**src/rtl/bin_to_bcd_pkg.sv**
```systemverilog
// Shared definitions for the binary-to-BCD converter.
//   state_t    : converter FSM states
//   DIGIT_W    : bits per BCD digit
//   ADJ_THRESH : digit value at or above which the double-dabble adjust applies
//   ADJ_INC    : value added to a digit by the adjust
package bin_to_bcd_pkg;

  typedef enum logic [1:0] {
    IDLE  = 2'd0,
    SHIFT = 2'd1,
    DONE  = 2'd2
  } state_t;

  localparam int DIGIT_W    = 4;
  localparam int ADJ_THRESH = 5;
  localparam int ADJ_INC    = 3;

endpackage

```
**src/rtl/bcd_add3.sv**
```systemverilog
// Combinational double-dabble digit adjust: adds ADJ_INC to a BCD digit whose
// value is ADJ_THRESH or more, so the following left shift carries correctly.
//   din  : BCD digit before adjust
//   dout : BCD digit after adjust
module bcd_add3
  import bin_to_bcd_pkg::*;
(
  input  logic [DIGIT_W-1:0] din,
  output logic [DIGIT_W-1:0] dout
);

  always_comb begin
    dout = din;
    if (din >= DIGIT_W'(ADJ_THRESH)) begin
      dout = din + DIGIT_W'(ADJ_INC);
    end
  end

endmodule

```
**src/rtl/bin_to_bcd.sv**
```systemverilog
// Iterative binary-to-BCD converter (double dabble), one bit per clock, with
// valid/ready handshakes on both sides and a leading-zero blanking mask for
// the downstream seven-segment decoders.
//   clk       : clock, rising edge
//   rst       : asynchronous active-high reset
//   in_valid  : bin holds an operand
//   in_ready  : converter is idle and can accept an operand
//   bin       : unsigned binary operand
//   out_valid : bcd/blank hold a completed result
//   out_ready : consumer takes the result
//   bcd       : BCD digits, digit i at [4i+3:4i], digit 0 least significant
//   blank     : blank[i] set when digit i and all higher digits are zero (i>=1)
module bin_to_bcd
  import bin_to_bcd_pkg::*;
#(
  parameter int WIDTH  = 8,
  parameter int DIGITS = 3
) (
  input  logic                      clk,
  input  logic                      rst,
  input  logic                      in_valid,
  output logic                      in_ready,
  input  logic [WIDTH-1:0]          bin,
  output logic                      out_valid,
  input  logic                      out_ready,
  output logic [DIGIT_W*DIGITS-1:0] bcd,
  output logic [DIGITS-1:0]         blank
);

  localparam int BCD_W = DIGIT_W * DIGITS;
  localparam int CNT_W = $clog2(WIDTH + 1);

  localparam logic [DIGITS-1:0] BLANK_ZERO = {{(DIGITS-1){1'b1}}, 1'b0};

  state_t            state;
  logic [WIDTH-1:0]  sreg;
  logic [BCD_W-1:0]  acc;
  logic [CNT_W-1:0]  cnt;

  logic [BCD_W-1:0]       acc_adj;
  logic [BCD_W+WIDTH-1:0] shifted;
  logic [BCD_W-1:0]       acc_next;
  logic [WIDTH-1:0]       sreg_next;

  // Leading-zero mask: walk from the top digit down, staying blank while
  // every digit seen so far is zero. Digit 0 always shows.
  function automatic logic [DIGITS-1:0] calc_blank(input logic [BCD_W-1:0] digits);
    logic [DIGITS-1:0] mask;
    logic              all_zero;
    mask     = '0;
    all_zero = 1'b1;
    for (int i = DIGITS - 1; i >= 1; i--) begin
      all_zero = all_zero && (digits[i*DIGIT_W +: DIGIT_W] == '0);
      mask[i]  = all_zero;
    end
    return mask;
  endfunction

  for (genvar g = 0; g < DIGITS; g++) begin : g_adj
    bcd_add3 u_add3 (
      .din  (acc[g*DIGIT_W +: DIGIT_W]),
      .dout (acc_adj[g*DIGIT_W +: DIGIT_W])
    );
  end

  // One double-dabble step: adjust, then shift {acc, operand} left by one.
  assign shifted   = {acc_adj, sreg} << 1;
  assign acc_next  = shifted[BCD_W+WIDTH-1:WIDTH];
  assign sreg_next = shifted[WIDTH-1:0];

  always_ff @(posedge clk or posedge rst) begin
    if (rst) begin
      state     <= IDLE;
      sreg      <= '0;
      acc       <= '0;
      cnt       <= '0;
      in_ready  <= 1'b1;
      out_valid <= 1'b0;
      bcd       <= '0;
      blank     <= BLANK_ZERO;
    end else begin
      unique case (state)
        IDLE: begin
          if (in_valid) begin
            sreg     <= bin;
            acc      <= '0;
            cnt      <= '0;
            in_ready <= 1'b0;
            state    <= SHIFT;
          end
        end
        SHIFT: begin
          sreg <= sreg_next;
          acc  <= acc_next;
          cnt  <= cnt + 1'b1;
          // Last step: capture the result straight from the step logic so
          // bcd/blank are ready on the same edge out_valid rises.
          if (cnt == CNT_W'(WIDTH - 1)) begin
            bcd       <= acc_next;
            blank     <= calc_blank(acc_next);
            out_valid <= 1'b1;
            state     <= DONE;
          end
        end
        DONE: begin
          if (out_ready) begin
            out_valid <= 1'b0;
            in_ready  <= 1'b1;
            state     <= IDLE;
          end
        end
        default: begin
          out_valid <= 1'b0;
          in_ready  <= 1'b1;
          state     <= IDLE;
        end
      endcase
    end
  end

endmodule

```
**config.mk**
```make
export PLATFORM = ihp-sg13g2
export DESIGN_NAME = bin_to_bcd
export DESIGN_NICKNAME = d
export VERILOG_FILES = /design/src/rtl/bin_to_bcd_pkg.sv /design/src/rtl/bcd_add3.sv /design/src/rtl/bin_to_bcd.sv
export SDC_FILE = /design/constraint.sdc
export NUM_CORES = 1
export LEC_CHECK = 0
export BUFFER_PORTS_ARGS = -buffer_cell sg13g2_buf_4
export CORE_ASPECT_RATIO = 0.7
export CORE_MARGIN = 22
export CORE_UTILIZATION = 59
export CTS_CLUSTER_SIZE = 5
export DETAILED_ROUTE_END_ITERATION = 6
export GPL_TIMING_DRIVEN = 0
export PLACE_DENSITY_LB_ADDON = 0.3
export SETUP_SLACK_MARGIN = 0.02
export SYNTH_ARGS = -nofsm -noshare
export SYNTH_HDL_FRONTEND = slang
export SYNTH_SLANG_ARGS = --single-unit
```
**constraint.sdc**
```tcl
create_clock -name clk -period 2.8 [get_ports clk]
set_input_delay 0.28 -clock clk [delete_from_list [all_inputs] [get_ports clk]]
set_output_delay 0.28 -clock clk [all_outputs]
set_load 0.02 [all_outputs]
```
==> out/metrics.yaml, run 1 <==
status:
  status: "finished, final reports clean"
placed_design:
  place_ws_ps: 1440
  placed_area_um2: 4230
  placement.io_buffers: 27
  gp_congestion: 0.493
  dp_hpwl_mm: 5.14
setup_path:
  worstReg2RegEnd: "bcd[5]"
  critPathTopFamily: "buffers and inverters"
  slowest_stage: "nand2b_2"
  crit_cells: 8
  endpoint: "bcd[5]"
  rr_worst_depth: 8
  path_class: "register to register"
  ff2ff_setup_slack_ps: 1430
  path_cells: "buf_8 -> buf_1 -> nand2b_2 -> or3_1 -> buf_4 -> buf_8 -> buf_1 -> o21ai_1"
  crit_fanout: 8
  worstSetupStartpointType: "register"
  critPathArrivalTime_ps: 1470
  critPathCaptureType: "register"
  r2r_start: "state[1]"
  startpoint: "state[1]"
  path_buf_inv: 5
  cp_slowest_stage_delay_ps: 200
  critPathRequiredTime_ps: 2900
sta:
  slew_headroom: 0.897
  finalMaxSlewViolations: 0
  min_period_ps: 1370
  setup-violations-final: 0
  fin_setup_tns_ps: 0
  fin_crit_sh: 0.489
  rsz0062_at_grt: "false"
  drv_fanout: 0
  fmax_ghz: 0.731
  tightestPinTransition_ps: 258
  finalHoldViolations: 0
  worst_slack_ps: 1430
  fin_skew_ps: 6.24
layout:
  fin_nets: 276
  antenna_cells: 0
  fin_util: 0.724
  final_design_area_no_fill_um2: 4400
  area_delta_synth_final_pct: 18.2
  drive_above_1_share: 0.172
  n_fill_cell: 295
logic_synthesis:
  ys_types: 26
  ys_ff_latch: 42
  yosysMostFrequentCell: "dfrbpq_1"
  syn_area_per_cell_um2: 17.8
  ys_seq_area_frac: 0.553
  yosysTopAreaCell: "dfrbpq_1"
  syn_nets: 221
  synth_flop_cell: "dfrbpq_1"
  yosysWarningCount: 1
  synth.top_cell.area_share: 0.553
  syn_inst: 209
  syn_area_um2: 3720
  ys_top_cells_by_area: "dfrbpq_1 (55%), o21ai_1 (9.0%), mux2_1 (8.8%)"
  synth_commonest_cells: "dfrbpq_1 (42), o21ai_1 (37), nand2_1 (24), mux2_1 (18), inv_1 (16)"
power_and_ir_drop:
  finalPower_w: 0.00236
  p_leak_nw: 131
  vdd_drop_max_mv: 3.54
  powerDensity_nw_per_um2: 536
routing:
  vias: 1601
  routed_via_density: 5.97
  detail_route.wl_per_cell_um: 25.3
  drtIter0Drc: 73
  dr.pass1.iters: 4
  drc: 0
  wirelength_mm: 6.79
  ant_nets: 0
grt:
  antenna_found_initial: 0
  grt_pass1_wl_mm: 10.9
  grt.total_usage: 0.0641
  grt_pass1_vias: 1657
  grt_max_degree: 9
  overflow: 0
floorplan:
  taps: 0
  num_rows: 17
  die_height_um: 110
  dieArea_um2: 15300
  core-area_um2: 6080
  pin_count: 29
  die_w_um: 139
  start_util: 0.612
clock_tree:
  clk_path_buf_depth: 2
  numCtsBuffers: 9
  htreeDepth: 3
  cts_resized: 0
  postCtsHoldBufs: 0
  clk_latency_ps: 230
  post-cts-setup-buffers: 0
  cts-root-buf: "buf_4"
  cts_sinks: 42
  cts_tree: "done"
  clk_pin_slew_ps: 50
min_path:
  hold_path_depth: 3
  hold_class: "input pin to register"
run:
  maxCapViolCount: 0
## flip-flops by register name (all words and copies together), names as in the netlist
name and count:
acc 12, bcd 12, sreg 8, cnt 4
blank 2, state 2, in_ready 1, out_valid 1
## power breakdown
group	switching (W)	internal [W]
registers	0.000125	0.00116
logic	0.000425	0.000393
clock network	0.000135	0.000124
total	0.000684	0.00167
## metrics by stage
step           hold WS [ps]  instances
5_1_grt                 224        268
3_3_place_gp            275        236
4_1_cts                 236        268
2_1_floorplan           263        209
3_5_place_dp            278        253
6_report                245        268
## worst min-delay path by stage
stage	endpoint	slack [ps]	start
CTS	sreg[0]	240	bin[0]
global placement	blank[2]	270	blank[2]
finish	sreg[0]	250	bin[0]
global route	sreg[0]	220	bin[0]
floorplan	blank[2]	260	blank[2]
detailed placement	bcd[9]	280	bcd[9]
## layout make-up
class                   count  area (um^2)  area share
repair buffers             44          515       0.117
flip-flops and latches     42         2060       0.468
clock inverters             6         32.7     0.00743
inverters                  16         87.1      0.0198
plain buffers              13          156      0.0355
clock buffers               9          131      0.0297
multi-input cells         137         1410       0.321
tie cells                   1         7.26     0.00165
## layout by cell type (no fill, tap or decap), types with 3 or more instances in the layout
cell,instances
dfrbpq_1,42
buf_4,37
o21ai_1,37
nand2_1,24
buf_1,23
inv_1,22
mux2_1,18
nor2_1,12
a22oi_1,8
nor3_1,8
a21oi_1,7
a21o_1,4
buf_8,3
nor2b_1,3
buf_2,3
xnor2_1,3
nand3_1,3
## logic make-up (layout without fill, tap and decap cells)
logic type,Yosys count,in the layout,share of synthesized area
flops,42,42,0.553
xor+xnor,3,3,0.0117
compound gates,56,56,0.144
other cells,1,1,0.00195
simple gates,60,60,0.136
mux,18,18,0.0878
buf+inv,29,88,0.0654
## worst register-to-register path: stages, from the launching register on
cell      delay [ps]
dfrbpq_1         190
buf_8             80
buf_1            140
nand2b_2         200
or3_1            180
buf_4            100
buf_8             80
buf_1            160
o21ai_1          120
## layer usage
layer	routed length [um]	track usage
Metal2	3690	0.163
Metal3	2890	0.101
Metal4	209	0
Metal5	0	0
Power figures use the tool's default switching activity.
==> run 2, diff against run 1 <==
--- a/config.mk
+++ b/config.mk
@@ -8,7 +8,7 @@
 export BUFFER_PORTS_ARGS = -buffer_cell sg13g2_buf_4
 export CORE_ASPECT_RATIO = 0.7
 export CORE_MARGIN = 22
-export CORE_UTILIZATION = 59
+export CORE_UTILIZATION = 57
 export CTS_CLUSTER_SIZE = 5
 export DETAILED_ROUTE_END_ITERATION = 6
 export GPL_TIMING_DRIVEN = 0
==> constraint.sdc (replaced) <==
create_clock -name clk -period 1.3 [get_ports clk]
set_input_delay 0.13 -clock clk [delete_from_list [all_inputs] [get_ports clk]]
set_output_delay 0.13 -clock clk [all_outputs]
set_load 0.02 [all_outputs]
==> out/metrics.yaml, run 2 (synthesis results as in run 1) <==
layout:
  final_common_cell: "dfrbpq_1"
  antenna_cells: 0
  area_delta_synth_final_pct: 20.2
  drive_above_1_share: 0.197
  final_cell_mix: "dfrbpq_1 (42), buf_4 (40), o21ai_1 (37)"
  top_regs: "acc (12), bcd (12), sreg (8)"
  n_fill_cell: 282
  fin_nets: 282
  fin_util: 0.725
routing:
  wl_metal2_mm: 3.75
  drc: 0
  routed_via_density: 5.88
  wl_metal4_um: 137
  wirelength_mm: 6.84
  drtIter0Drc: 137
  detail_route.wl_per_cell_um: 25.0
  ant_nets: 0
  dr.pass1.iters: 4
  metal3RoutedLength_mm: 2.91
  vias: 1611
floorplan:
  dieArea_um2: 15700
  core-area_um2: 6170
  num_rows: 17
  taps: 0
  die_w_um: 141
  pin_count: 29
  start_util: 0.603
  die_height_um: 112
grt:
  grt_pass1_vias: 1662
  antenna_found_initial: 0
  grt.total_usage: 0.0632
  grt_pass1_wl_mm: 10.9
  grt_max_degree: 9
  overflow: 0
sta:
  finalMaxSlewViolations: 0
  rsz0062_at_grt: "false"
  fin_crit_sh: 0.918
  fin_skew_ps: 4.94
  finalHoldViolations: 0
  tightestPinTransition_ps: 249
  slew_headroom: 0.901
  worst_slack_ps: 107
  drv_fanout: 0
  fmax_ghz: 0.838
  setup-violations-final: 0
  min_period_ps: 1190
placed_design:
  place_ws_ps: -57.2
  dp_hpwl_mm: 5.06
  gp_congestion: 0.476
  placement.io_buffers: 27
clock_tree:
  clk_path_buf_depth: 2
  clk_pin_slew_ps: 40
  numCtsBuffers: 9
  cts-root-buf: "buf_4"
  postCtsHoldBufs: 0
  clk_latency_ps: 230
  cts_tree: "done"
  cts_sinks: 42
  htreeDepth: 3
setup_path:
  endpoint: "bcd[8]"
  path_buf_inv: 5
  r2r_start: "state[1]"
  path_cells: "buf_8 -> buf_2 -> nand2b_2 -> or3_1 -> buf_4 -> buf_8 -> buf_2 -> o21ai_1"
  crit_fanout: 8
  ff2ff_setup_slack_ps: 110
  path_class: "register to register"
  rr_worst_depth: 8
  critPathArrivalTime_ps: 1290
  worstReg2RegEnd: "bcd[8]"
  crit_cells: 8
  slowest_stage: "dfrbpq_1"
  worstSetupStartpointType: "register"
  critPathCaptureType: "register"
  cp_slowest_stage_delay_ps: 190
  startpoint: "state[1]"
  critPathRequiredTime_ps: 1400
  critPathTopFamily: "buffers and inverters"
power_and_ir_drop:
  vdd_drop_max_mv: 6.00
  p_leak_nw: 136
  powerDensity_nw_per_um2: 1160
  finalPower_w: 0.00517
status:
  status: "finished, final reports clean"
min_path:
  hold_class: "input pin to register"
run:
  maxCapViolCount: 0
==> run 2: cell types whose count changed in the layout (fill, tap and decap cells not counted), sizes merged <==
cell,delta
buf,+6
==> run 2: worst min-delay path by stage <==
stage,start,endpoint,slack (ps),cells past startpoint
after floorplan,bin[0],sreg[0],250,2
after global placement,blank[2],blank[2],270,2
after detailed placement,blank[2],blank[2],280,2
after CTS,bin[0],sreg[0],80,3
after global routing,bin[0],sreg[0],70,3
final,bin[0],sreg[0],90,3
==> run 2: per-stage QoR <==
step / instances / instance area (um^2) / hold WS, ps / TNS, ps
2_1_floorplan: 209 / 3720 / 255 / 0
3_3_place_gp: 236 / 4110 / 275 / -3860
3_5_place_dp: 253 / 4230 / 277 / -501
4_1_cts: 271 / 4440 / 84.5 / 0
5_1_grt: 274 / 4470 / 71.5 / 0
6_report: 274 / 4470 / 92.2 / 0
==> run 2: layout make-up <==
cell class | count | area [um^2] | share of cell area
inverters | 16 | 87.1 | 0.0195
tie cells | 1 | 7.26 | 0.00162
clock inverters | 6 | 32.7 | 0.00730
multi-input cells | 137 | 1410 | 0.316
repair buffers | 50 | 590 | 0.132
plain buffers | 13 | 156 | 0.0349
clock buffers | 9 | 131 | 0.0292
flip-flops and latches | 42 | 2060 | 0.460
==> run 2: worst register-to-register path: cells and delay by family, from the launching register on <==
family / cells / stage delay [ps]
buf+inv: 5 / 480
compound gates: 1 / 100
flops: 1 / 190
simple gates: 2 / 290
==> run 2: metal layers <==
layer   global-route usage  vias up  share of wire
Metal4                   0        3          0.020
Metal1                   -      870              -
Metal2               0.162      704           0.55
Metal3              0.0991       34           0.43
Metal5                   0        -         0.0054
==> run 2: where the power goes <==
group | switching [W] | internal, W
Sequential | 0.000272 | 0.00249
Clock | 0.000302 | 0.000268
Combinational | 0.000925 | 0.000913
==> run 2: timing repair <==
item / CTS / global route
setup endpoints to repair: 23 / 29
pin swaps: 0 / 0
gates resized for setup: 6 / 3
setup buffers: 3 / 3
==> run 3, diff against run 2 <==
--- a/config.mk
+++ b/config.mk
@@ -5,10 +5,11 @@
 export SDC_FILE = /design/constraint.sdc
 export NUM_CORES = 1
 export LEC_CHECK = 0
+export ABC_AREA = 1
 export BUFFER_PORTS_ARGS = -buffer_cell sg13g2_buf_4
 export CORE_ASPECT_RATIO = 0.7
 export CORE_MARGIN = 22
-export CORE_UTILIZATION = 57
+export CORE_UTILIZATION = 56
 export CTS_CLUSTER_SIZE = 5
 export DETAILED_ROUTE_END_ITERATION = 6
 export GPL_TIMING_DRIVEN = 0
==> out/metrics.yaml, run 3 <==
logic_synthesis:
  synth.top_cell.area_share: 0.591
  syn_nets: 227
  synth_flop_cell: "dfrbpq_1"
  yosysTopAreaCell: "dfrbpq_1"
  ys_seq_area_frac: 0.591
  yosysWarningCount: 1
  ys_top_cells_by_area: "dfrbpq_1 (59%), nand2_1 (9.0%), o21ai_1 (7.8%)"
  yosysMostFrequentCell: "nand2_1"
  synth_commonest_cells: "nand2_1 (43), dfrbpq_1 (42), o21ai_1 (30), inv_1 (23), nor2_1 (23)"
  ys_types: 20
  ys_ff_latch: 42
  syn_area_per_cell_um2: 16.2
  syn_area_um2: 3480
  syn_inst: 215
floorplan:
  taps: 0
  pin_count: 29
  dieArea_um2: 15200
  die_height_um: 110
  core-area_um2: 6050
  num_rows: 17
  start_util: 0.576
  die_w_um: 138
clock_tree:
  numCtsBuffers: 9
  htreeDepth: 3
  cts-root-buf: "buf_4"
  clk_latency_ps: 230
  clk_pin_slew_ps: 50
  clk_path_buf_depth: 2
  postCtsHoldBufs: 0
  cts_sinks: 42
  cts_tree: "done"
placed_design:
  placed_area_um2: 3980
  dp_hpwl_mm: 5.05
  gp_congestion: 0.486
  place_ws_ps: -266
  placement.io_buffers: 27
layout:
  antenna_cells: 0
  drive_above_1_share: 0.175
  final_common_cell: "nand2_1"
  final_design_area_no_fill_um2: 4290
  area_delta_synth_final_pct: 23.0
  fin_util: 0.709
  fin_nets: 294
  final_cell_mix: "nand2_1 (43), dfrbpq_1 (40), buf_4 (38)"
  top_regs: "acc (12), bcd (12), sreg (8)"
power_and_ir_drop:
  finalPower_w: 0.00515
  vdd_drop_max_mv: 9.10
  p_leak_nw: 140
  powerDensity_nw_per_um2: 1200
sta:
  worst_slack_ps: 93.6
  fin_skew_ps: 7.31
  rsz0062_at_grt: "true"
  finalMaxSlewViolations: 0
  fmax_ghz: 0.829
  fin_crit_sh: 0.928
  min_period_ps: 1210
  finalHoldViolations: 0
  fin_setup_tns_ps: 0
  slew_headroom: 0.906
  setup-violations-final: 0
  tightestPinTransition_ps: 236
  drv_fanout: 0
setup_path:
  crit_top_cell: "buf_1"
  critPathArrivalTime_ps: 1320
  critPathCaptureType: "register"
  crit_fanout: 3
  path_class: "register to register"
  critPathTopFamily: "buffers and inverters"
  cp_slowest_stage_delay_ps: 200
  slowest_stage: "dfrbpq_2"
  path_cells: "nand3_1 -> buf_1 -> buf_1 -> buf_1 -> buf_1 -> buf_1 -> buf_1 -> buf_1 -> buf_1 -> buf_2 -> o21ai_1 -> nand2_1"
  path_buf_inv: 9
  worstSetupStartpointType: "register"
  critPathRequiredTime_ps: 1410
status:
  status: "finished, final reports clean"
grt:
  grt_max_degree: 9
  grt_pass1_vias: 1660
  antenna_found_initial: 0
  grt_pass1_wl_mm: 10.5
  grt_busiest_layer: "Metal2"
  grt.total_usage: 0.0634
  grtUsagemetal2: 0.166
  use_metal3: 0.0959
  grtUsagemetal4: 0.000617
  overflow: 0
routing:
  routed_via_density: 5.76
  dr.pass1.iters: 4
  wirelength_mm: 6.64
  ant_nets: 0
  detail_route.wl_per_cell_um: 23.2
  drtIter0Drc: 94
  drc: 0
  vias: 1646
min_path:
  hold_class: "input pin to register"
run:
  maxCapViolCount: 0
## run 3: cell families after synthesis
kind of cell,count (synthesis),share of synthesized area
and+or+nand+nor,86,0.192
xor gates and xnor gates,3,0.0125
DFF,42,0.591
buffers and inverters,31,0.0557
other,1,0.00208
muxes,4,0.0208
AOI/OAI and AO/OA,48,0.126
## run 3: worst paths after layout
check	to	slack [ps]	from	depth (start not counted)
setup / recovery	state[0]	90	cnt[1]	12
hold / removal	sreg[0]	90	bin[0]	3
setup reg to reg	state[0]	90	cnt[1]	12
hold reg to reg	blank[2]	300	blank[2]	2
max in group asynchronous	bcd[3]	650	rst	4
min in group asynchronous	sreg[4]	320	rst	3
## run 3: tightest hold or removal path: stages
cell and delay, ps:
buf_4 60, nand3_1 40, o21ai_1 50
## run 3: report_power, final
group | internal [W] | switching [W]
Combinational | 0.000744 | 0.00104
Sequential | 0.00258 | 0.000233
Clock | 0.000268 | 0.000286
## run 3: per-layer routing
layer	up-vias	routed length (um)
Metal2	734	3610
Metal5	-	0
Metal4	0	208
Metal3	50	2820
Metal1	862	-
## run 3: repair_timing
item / 4_1_cts / 5_1_grt
resized for setup: 5 / 7
setup buffers: 12 / 4
endpoints found under the setup margin: 11 / 12
pin swaps: 3 / 5
## run 3: layout make-up
cell class	instances	area, um^2
Buffer	6	50.8
Clock buffer	9	131
Clock inverter	6	32.7
Fill cell	276	1760
Inverter	25	145
Multi-Input combinational cell	141	1220
Sequential cell	42	2060
Tie cell	1	7.26
Timing Repair Buffer	56	633
## run 3: per-stage QoR
stage | hold slack (ps) | instances
final | 89.2 | 286
after floorplan | 233 | 215
after global routing | 60.7 | 286
after detailed placement | 287 | 256
after CTS | 75.2 | 283
after global placement | 283 | 242
